===== src/rtl/quad_pkg.sv =====
// Shared types, Gray-sequence constants and phase stepping for the quadrature generator.
package quad_pkg;
    typedef enum logic {IDLE, RUN} state_t;

    localparam logic DIR_CW  = 1'b1;
    localparam logic DIR_CCW = 1'b0;

    // Index 0 is the rest phase {a,b}=00; each step walks indices 0..3 and back to 0.
    localparam logic [3:0][1:0] CW_SEQ  = {2'b01, 2'b11, 2'b10, 2'b00};
    localparam logic [3:0][1:0] CCW_SEQ = {2'b10, 2'b11, 2'b01, 2'b00};

    function automatic logic [1:0] next_phase(input logic [1:0] phase, input logic dir);
        logic [3:0][1:0] seq;
        logic [1:0]      nxt;
        seq = (dir == DIR_CW) ? CW_SEQ : CCW_SEQ;
        nxt = seq[1];
        for (int i = 0; i < 4; i++)
            if (seq[i] == phase) nxt = seq[2'(i + 1)];
        return nxt;
    endfunction
endpackage


===== src/rtl/quad_edge_timer.sv =====
// Reloadable down-counter; tick is high for one cycle each time the count expires while enabled.
module quad_edge_timer #(
    parameter int EDGE_DIV = 4
) (
    input  logic clk,
    input  logic rst_n,
    input  logic load,
    input  logic en,
    output logic tick
);
    localparam int W = $clog2(EDGE_DIV + 1);
    localparam logic [W-1:0] RELOAD = W'(EDGE_DIV - 1);

    logic [W-1:0] cnt;

    assign tick = en && (cnt == '0);

    always_ff @(posedge clk or negedge rst_n) begin
        if (!rst_n)          cnt <= '0;
        else if (load)       cnt <= RELOAD;
        else if (en)         cnt <= (cnt == '0) ? RELOAD : cnt - 1'b1;
    end
endmodule


===== src/rtl/quad_generator.sv =====
// Quadrature A/B generator fed by a saturating signed pending-step counter.
// Optional index output z and position counter enabled with `define QGEN_INDEX_EN.
module quad_generator
    import quad_pkg::*;
#(
    parameter int EDGE_DIV = 4,
    parameter int PEND_W   = 4
`ifdef QGEN_INDEX_EN
    ,
    parameter int STEPS_PER_REV = 100
`endif
) (
    input  logic clk,
    input  logic rst_n,
    input  logic step_cw,
    input  logic step_ccw,
    output logic a,
    output logic b,
    output logic busy,
    output logic ovf
`ifdef QGEN_INDEX_EN
    ,
    output logic z
`endif
);
    localparam logic signed [PEND_W-1:0] P_MAX = {1'b0, {(PEND_W-1){1'b1}}};
    localparam logic signed [PEND_W-1:0] P_MIN = {1'b1, {(PEND_W-1){1'b0}}};

    state_t                    state, state_nxt;
    logic signed [PEND_W-1:0]  pend, pend_nxt;
    logic [1:0]                ab;
    logic [1:0]                edge_cnt;
    logic                      dir;
    logic                      tick, inc, dec, drop, last_edge, claim;

    quad_edge_timer #(.EDGE_DIV(EDGE_DIV)) u_timer (
        .clk   (clk),
        .rst_n (rst_n),
        .load  (claim),
        .en    (state == RUN),
        .tick  (tick)
    );

    always_comb begin
        inc       = step_cw & ~step_ccw;
        dec       = step_ccw & ~step_cw;
        drop      = (inc && pend == P_MAX) || (dec && pend == P_MIN);
        last_edge = (state == RUN) && tick && (edge_cnt == 2'd3);
        claim     = (pend != '0) && ((state == IDLE) || last_edge);
        pend_nxt  = pend;
        if (inc && !drop) pend_nxt = pend_nxt + PEND_W'(1);
        if (dec && !drop) pend_nxt = pend_nxt - PEND_W'(1);
        // Claiming moves P toward zero; saturation was resolved on the current P above.
        if (claim) pend_nxt = pend[PEND_W-1] ? pend_nxt + PEND_W'(1) : pend_nxt - PEND_W'(1);
        state_nxt = state;
        case (state)
            IDLE:    if (claim) state_nxt = RUN;
            RUN:     if (last_edge && !claim) state_nxt = IDLE;
            default: state_nxt = IDLE;
        endcase
    end

    always_ff @(posedge clk or negedge rst_n) begin
        if (!rst_n) begin
            state    <= IDLE;
            pend     <= '0;
            ab       <= 2'b00;
            edge_cnt <= 2'd0;
            dir      <= DIR_CW;
            ovf      <= 1'b0;
        end else begin
            state <= state_nxt;
            pend  <= pend_nxt;
            ovf   <= drop;
            if (state == RUN && tick) ab <= next_phase(ab, dir);
            if (claim) begin
                edge_cnt <= 2'd0;
                dir      <= pend[PEND_W-1] ? DIR_CCW : DIR_CW;
            end else if (state == RUN && tick) begin
                edge_cnt <= edge_cnt + 2'd1;
            end
        end
    end

    assign a    = ab[1];
    assign b    = ab[0];
    assign busy = (state == RUN);

`ifdef QGEN_INDEX_EN
    localparam int POS_W = (STEPS_PER_REV > 1) ? $clog2(STEPS_PER_REV) : 1;
    localparam logic [POS_W-1:0] POS_LAST = POS_W'(STEPS_PER_REV - 1);

    logic [POS_W-1:0] pos, pos_nxt;

    always_comb begin
        if (dir == DIR_CW) pos_nxt = (pos == POS_LAST) ? '0 : pos + 1'b1;
        else               pos_nxt = (pos == '0) ? POS_LAST : pos - 1'b1;
    end

    always_ff @(posedge clk or negedge rst_n) begin
        if (!rst_n) begin
            pos <= '0;
            z   <= 1'b0;
        end else begin
            z <= last_edge && (pos_nxt == '0);
            if (last_edge) pos <= pos_nxt;
        end
    end
`endif
endmodule

===== config.mk =====
export PLATFORM = ihp-sg13g2
export DESIGN_NAME = quad_generator
export DESIGN_NICKNAME = d
export VERILOG_FILES = /design/src/rtl/quad_pkg.sv /design/src/rtl/quad_edge_timer.sv /design/src/rtl/quad_generator.sv
export SDC_FILE = /design/constraint.sdc
export NUM_CORES = 1
export LEC_CHECK = 0
export BUFFER_PORTS_ARGS = -buffer_cell sg13g2_buf_2
export CORE_MARGIN = 20
export CORE_UTILIZATION = 30
export DETAILED_ROUTE_END_ITERATION = 12
export GPL_TIMING_DRIVEN = 0
export PLACE_DENSITY_LB_ADDON = 0.2
export SLEW_MARGIN = 5
export SYNTH_ARGS = -nofsm -noshare
export SYNTH_HDL_FRONTEND = slang
export SYNTH_SLANG_ARGS = --single-unit
export TNS_END_PERCENT = 5

===== constraint.sdc =====
create_clock -name clk -period 1.2 [get_ports clk]
set_clock_uncertainty 0.15 [all_clocks]
set_input_delay 0.12 -clock clk [delete_from_list [all_inputs] [get_ports clk]]
set_output_delay 0.12 -clock clk [all_outputs]
set_load 0.03 [all_outputs]

==> summary.txt, run 1 <==
Status - complete, no violations
IO Count - 8
Layout Utilization - 38.0%
Register area - 695 um2
Max IR drop VDD - 0.00699 V
Ys flop type - dfrbpq_1
Worst-margin pin slew - 0.228 ns
Place WS - -0.137 ns
Total gr overflow - 0
Htree depth - 1
Psw - 680 uW
Top Layer Used - Metal4
Slew HR - 90.9%
Core box area - 5410 um2
Synth cell types - 24
Top cell type's share of synthesized area - 39.8%
Worst-path maximum fanout - 8
Post-Synthesis Cell Area - 1720 um2
Initial antenna violation count - 0
Tot GR Track Use - 3.20%
Clock power share - 8.4%
DR WL Metal4 - 39 um
First-pass GRT wire length - 5.07 mm
Final ANT Viol Nets - 0
Fmax - 0.857 GHz
Top post-synthesis cells by area - dfrbpq_1 (40%), a21oi_1 (7.9%), nor2_1 (6.7%)
Worst hold path type - flop to flop
RSZ-0062 raised after global routing - true
Buffers from clock root to sink, at most - 2
CP endpoint kind - flop
Syn Area/Cell - 14.0 um2
Layout Nets - 154
Min cycle time layout - 1.17 ns
I/O Buffers - 7
Tapcell count - 0
Root Buffer - buf_4
Multi-input logic area - 954 um2
Tcrit/Tclk final - 97.2%
Fill cell count - 351
TritonRoute pass-1 iters - 4
Num rows - 19
Commonest non-fill, non-tap cells in the layout - nor2_1 (15), buf_1 (14), nand2_1 (12), a21oi_1 (12), o21ai_1 (11)
DP Area - 1850 um2
WL final - 3.03 mm
Critical Path Source Type - flop
Max-fanout violation count - 0
Pint - 1.49 mW
Crit path kind - flop to flop
Logic pwr share - 46.1%
Worst Path Required - 1.11 ns
Largest net degree at the start of global routing - 9
Iteration-0 DRC Markers - 23
Area Overhead vs Synth - 19.3%
Final setup viols - 0
Die Wd - 116 um
Initial Util - 31.8%
Routed wire per std cell - 20.4 um
CTS tree - done
Register area share after synthesis - 39.8%
Hpwl dp - 2.28 mm
Metal3 Wirelength - 1.24 mm
Switch share - 31.4%
Routed vias - 859
Hold Fails Final Rpt - 0
Synthesized Nets - 127
Worst-Skew Late Latency - 0.17 ns
Synthesis Warnings - 1
Routability cong. - 0.470
Vias/cell - 5.80
Metal2 wire length - 1.75 mm
Max cap viols - 0
CTS Sinks - 14
Reg clk slew, reported paths - 0.05 ns
Post-CTS Hold Buffers - 0
Static leakage - 220 nW
Commonest non-fill, non-tap cell in the layout - nor2_1
Cell area after layout - 2060 um2
Die extent in y - 116 um
Die area - 13400 um2
Share of cells above drive strength 1 - 25.0%
Sequential power share - 45.5%
Vias in the first global route - 846
CTS buffer count - 3
#FFs+latches synth - 14
Pwr dens - 1050 nW/um2
# DRC - 0
ANT cells - 0
CP arrival - 1.07 ns
Post-synth top area cell - dfrbpq_1
Final WS setup - 0.0330 ns
Synth Instances - 123
Fin. max-slew vios - 0
==> synth_stat cells (all sizes together) (3+ instances only) <==
master / instances
dfrbpq: 14
nand2: 14
nor2: 17
mux2: 3
o21ai: 11
nand3: 4
a22oi: 4
buf: 6
nand2b: 3
xor2: 3
or2: 3
inv: 8
xnor2: 3
a21oi: 15
nor2b: 4
nor3: 4
and2: 4
==> power groups by stage <==
stage                     sequential [mW]  clock, mW  combinational (mW)
after floorplan                     0.979          0               0.620
after global placement              0.971          0               0.791
after detailed placement            0.973          0               0.832
after CTS                           0.975      0.188               0.943
after global routing                 1.00      0.207                1.10
final                               0.987      0.181                1.00
==> state kept, by name, summed over array words and instances, names as in the netlist <==
name	cells
pend	4
edge_cnt	2
ab	2
dir	1
ovf	1
u_timer.cnt	3
busy	1
==> worst paths after layout <==
kind                       slack (ns)  cells after the start        endpoint      startpoint
max in group asynchronous        0.66                      2  u_timer.cnt[2]           rst_n
setup reg to reg                 0.03                      8         pend[2]         pend[0]
min in group asynchronous        0.16                      2         pend[0]           rst_n
setup / recovery                 0.03                      8         pend[2]         pend[0]
hold reg to reg                  0.13                      2  u_timer.cnt[2]  u_timer.cnt[2]
hold / removal                   0.13                      2  u_timer.cnt[2]  u_timer.cnt[2]
==> layout make-up <==
cell class | count | share of cell area, %
Buffer | 5 | 3.35
Multi-Input combinational cell | 95 | 46.4
Timing Repair Buffer | 23 | 12.2
Inverter | 8 | 2.12
Sequential cell | 14 | 33.8
Clock buffer | 3 | 2.12
==> per-layer routing <==
| metal | global-route usage (%) | vias up |
|---|---|---|
| Metal1 | - | 476 |
| Metal2 | 8.65 | 375 |
| Metal3 | 4.68 | 8 |
| Metal4 | 0 | 0 |
| Metal5 | 0 | - |
==> metrics by stage <==
step	std cells	total power, mW	hold slack (ns)	setup TNS, ns
2_1_floorplan	123	1.60	0.0670	0
3_3_place_gp	130	1.76	0.117	-0.0241
3_5_place_dp	138	1.80	0.116	-0.592
4_1_cts	146	2.11	0.130	0
5_1_grt	148	2.31	0.153	-0.0564
6_report	148	2.17	0.130	0
==> cells by family (layout without fill, tap and decap cells) <==
| logic type | after synthesis | after routing | synth area share, % |
|---|---|---|---|
| simple gates | 55 | 55 | 27.1 |
| flops | 14 | 14 | 39.8 |
| buf+inv | 14 | 39 | 7.90 |
| compound gates | 31 | 31 | 17.0 |
| mux | 3 | 3 | 3.16 |
| xor+xnor | 6 | 6 | 5.05 |
==> worst max-delay path, cell delays in order, from the launching register on <==
cell,delay (ns)
dfrbpq_2,0.20
buf_8,0.08
buf_8,0.08
nor2_2,0.07
and2_2,0.13
a21oi_1,0.07
o21ai_1,0.12
a21oi_2,0.05
xnor2_1,0.09
==> repair_timing <==
action,CTS,global route
endpoints found under the hold margin,0,0
setup endpoints to repair,8,8
gates resized for setup,15,12
pin swaps,1,8
setup buffers,5,3
(Power assumes the default switching activity.)
==> run 2: changes to the inputs <==
- CORE_ASPECT_RATIO: unset -> 0.7
- CORE_MARGIN: 20 -> 35
- clock period: 1.2 -> 1.39 ns (I/O delays scaled with it)
==> run 2 against run 1 <==
Worst setup slack improved by 0.060 ns. Global-route usage decreased by 1.3 points. Core utilization down 3.2 points. Largest cell class unchanged. Largest power group is now registers. Highest routed layer unchanged.
==> summary.txt, run 2 (synthesis results as in run 1) <==
Worst Path Required - 1.29 ns (+0.18 ns)
CTS Sinks - 14 (unchanged)
Commonest non-fill, non-tap cell in the layout - nor2_1
IO Count - 8 (unchanged)
Vias/cell - 5.82 (+0.20%)
Total gr overflow - 0 (unchanged)
Tapcell count - 0 (unchanged)
Htree depth - 1 (unchanged)
Reg clk slew, reported paths - 0.05 ns (about the same)
Slew HR - 89.8% (-1.1 points)
Worst-path maximum fanout - 8 (unchanged)
Initial Util - 31.6% (-0.26 points)
Die Wd - 161 um (+39%)
Post-CTS Hold Buffers - 0 (unchanged)
# DRC - 0 (unchanged)
Num rows - 16 (-3)
Place WS - 0.0321 ns (+0.169 ns)
Hold Path Sink - u_timer.cnt[2]
Die area - 21400 um2 (+60%)
Reg2Reg Capture Point - pend[2]
Max incr delay on CP - 0.20 ns (about the same)
Top reg by flops - pend
Root Buffer - buf_4
Final WS setup - 0.0927 ns (+0.0597 ns)
Routed wire per std cell - 21.7 um (+6.2%)
Worst Hold Depth - 2 (unchanged)
Critical Path Source Type - flop
CTS buffer count - 3 (unchanged)
Layout Nets - 147 (-4.5%)
CP endpoint kind - flop
Iteration-0 DRC Markers - 36 (+57%)
DP Area - 1850 um2 (unchanged)
Status - complete, no violations
Worst-Skew Late Latency - 0.18 ns (about the same)
Crit path max-delay family - simple AND/OR/NAND/NOR gates
Pwr dens - 906 nW/um2 (-14%)
Largest registers - pend (4), u_timer.cnt (3)
Share of cells above drive strength 1 - 13.5% (-12 points)
Commonest non-fill, non-tap cells in the layout - nor2_1 (16), a21oi_1 (15), nand2_1 (14), dfrbpq_1 (14), o21ai_1 (11)
Worst path bufs/invs - 2 (unchanged)
Routability cong. - 0.455 (-3.0%)
Max IR drop VDD - 0.00499 V (-29%)
Flop2flop setup slack - 0.09 ns (+0.06 ns)
Routed vias - 820 (-4.5%)
Fin. max-slew vios - 0 (unchanged)
Critical path's slowest cell - dfrbpq_1
Final ANT Viol Nets - 0 (unchanged)
I/O Buffers - 7 (unchanged)
Final hold slack - 0.128 ns (-0.00243 ns)
Max-fanout violation count - 0 (unchanged)
CP Cell Sequence - buf_8 -> buf_2 -> nor2_1 -> and2_1 -> a21oi_1 -> o21ai_1 -> a21oi_1 -> xnor2_1
Origin of the critical flop-to-flop path - pend[0]
Hold Fails Final Rpt - 0 (unchanged)
TritonRoute pass-1 iters - 4 (unchanged)
Max cap viols - 0 (unchanged)
Area Overhead vs Synth - 10.2%
Initial antenna violation count - 0 (unchanged)
Critical path depth - 8 (unchanged)
CP arrival - 1.20 ns (+0.13 ns)
CTS tree - done
Worst-margin pin slew - 0.255 ns (+0.0271 ns)
Setup Total Neg Slack - 0 ns (unchanged)
Final setup viols - 0 (unchanged)
Fmax - 0.771 GHz (-10%)
Worst hold path type - flop to flop
Tcrit/Tclk final - 93.3% (-3.9 points)
First-pass GRT wire length - 5.00 mm (-1.3%)
Fill cell count - 361 (+2.8%)
Die extent in y - 133 um (+15%)
WL final - 3.06 mm (+1.2%)
Min cycle time layout - 1.30 ns (+0.130 ns)
Max reg flops - 4 (unchanged)
Buffers from clock root to sink, at most - 2 (unchanged)
Crit path kind - flop to flop
Post-CTS Setup Inserts - 0 (-5)
Largest net degree at the start of global routing - 9 (unchanged)
ANT cells - 0 (unchanged)
RSZ-0062 raised after global routing - false
Hpwl dp - 2.45 mm (+7.6%)
Vias in the first global route - 853 (+0.83%)
Hold Crit Start - u_timer.cnt[2]
Static leakage - 230 nW (+4.4%)
Reg2Reg Depth - 8 (unchanged)
Tot GR Track Use - 1.95% (-1.3 points)
Core box area - 5460 um2 (+0.84%)
Most common cell on crit path - a21oi_1
Cell area after layout - 1900 um2 (-7.6%)
run 2: changes by cell type in the layout (fill, tap and decap cells not counted), moves of 3 or more:
cell / before / now
dfrbpq_1: 9 / 14
buf_1: 14 / 9
dfrbpq_2: 5 / 0
a21oi_1: 12 / 15
a21oi_2: 3 / 0
run 2: cell type report:
type,count,area [um2],area share [%]
inverters,8,43.5,2.29
flip-flops and latches,14,686,36.1
clock buffers,3,43.5,2.29
repair buffers,15,125,6.59
multi-input cells,95,909,47.9
plain buffers,6,92.5,4.87
run 2: where the power goes:
group | switching, mW | total [mW] | internal [mW]
Sequential | 0.0838 | 0.832 | 0.748
Combinational | 0.384 | 0.729 | 0.345
Clock | 0.0800 | 0.160 | 0.0797
Total | 0.548 | 1.72 | 1.17
run 2: repair_timing:
action / in CTS / in global routing
gates resized for setup: 0 / 3
hold endpoints to repair: 0 / 0
setup endpoints to repair: 0 / 2
run 2: worst max-delay path by stage:
stage / start / to / slack, ns
finish: pend[0] / pend[2] / 0.09
global route: pend[0] / pend[2] / 0.02
CTS: pend[0] / pend[2] / 0.05
detailed placement: step_cw / pend[2] / 0.03
global placement: pend[3] / pend[1] / 0.17
floorplan: pend[0] / pend[1] / 0.28
run 2: worst reg2reg max path: cells and delay by family (launching register included):
kind            cells  stage delay (ns)
simple gates        2             0.27
compound gates      3             0.25
flops               1             0.20
buf+inv             2             0.20
xor+xnor            1             0.11
run 2: per-layer routing:
metal / wire length (um) / up-vias / GRT usage, %
Metal1: - / 459 / -
Metal2: 1560 / 351 / 4.54
Metal3: 1440 / 10 / 3.37
Metal4: 65 / 0 / 0
Metal5: 0 / - / 0
run 2: per-stage QoR:
step / power, mW / utilization (%) / std cells
final: 1.72 / 34.8 / 141
after global routing: 1.83 / 34.8 / 141
after CTS: 1.72 / 34.6 / 141
after detailed placement: 1.56 / 33.8 / 138
after global placement: 1.52 / 32.7 / 130
after floorplan: 1.38 / - / 123
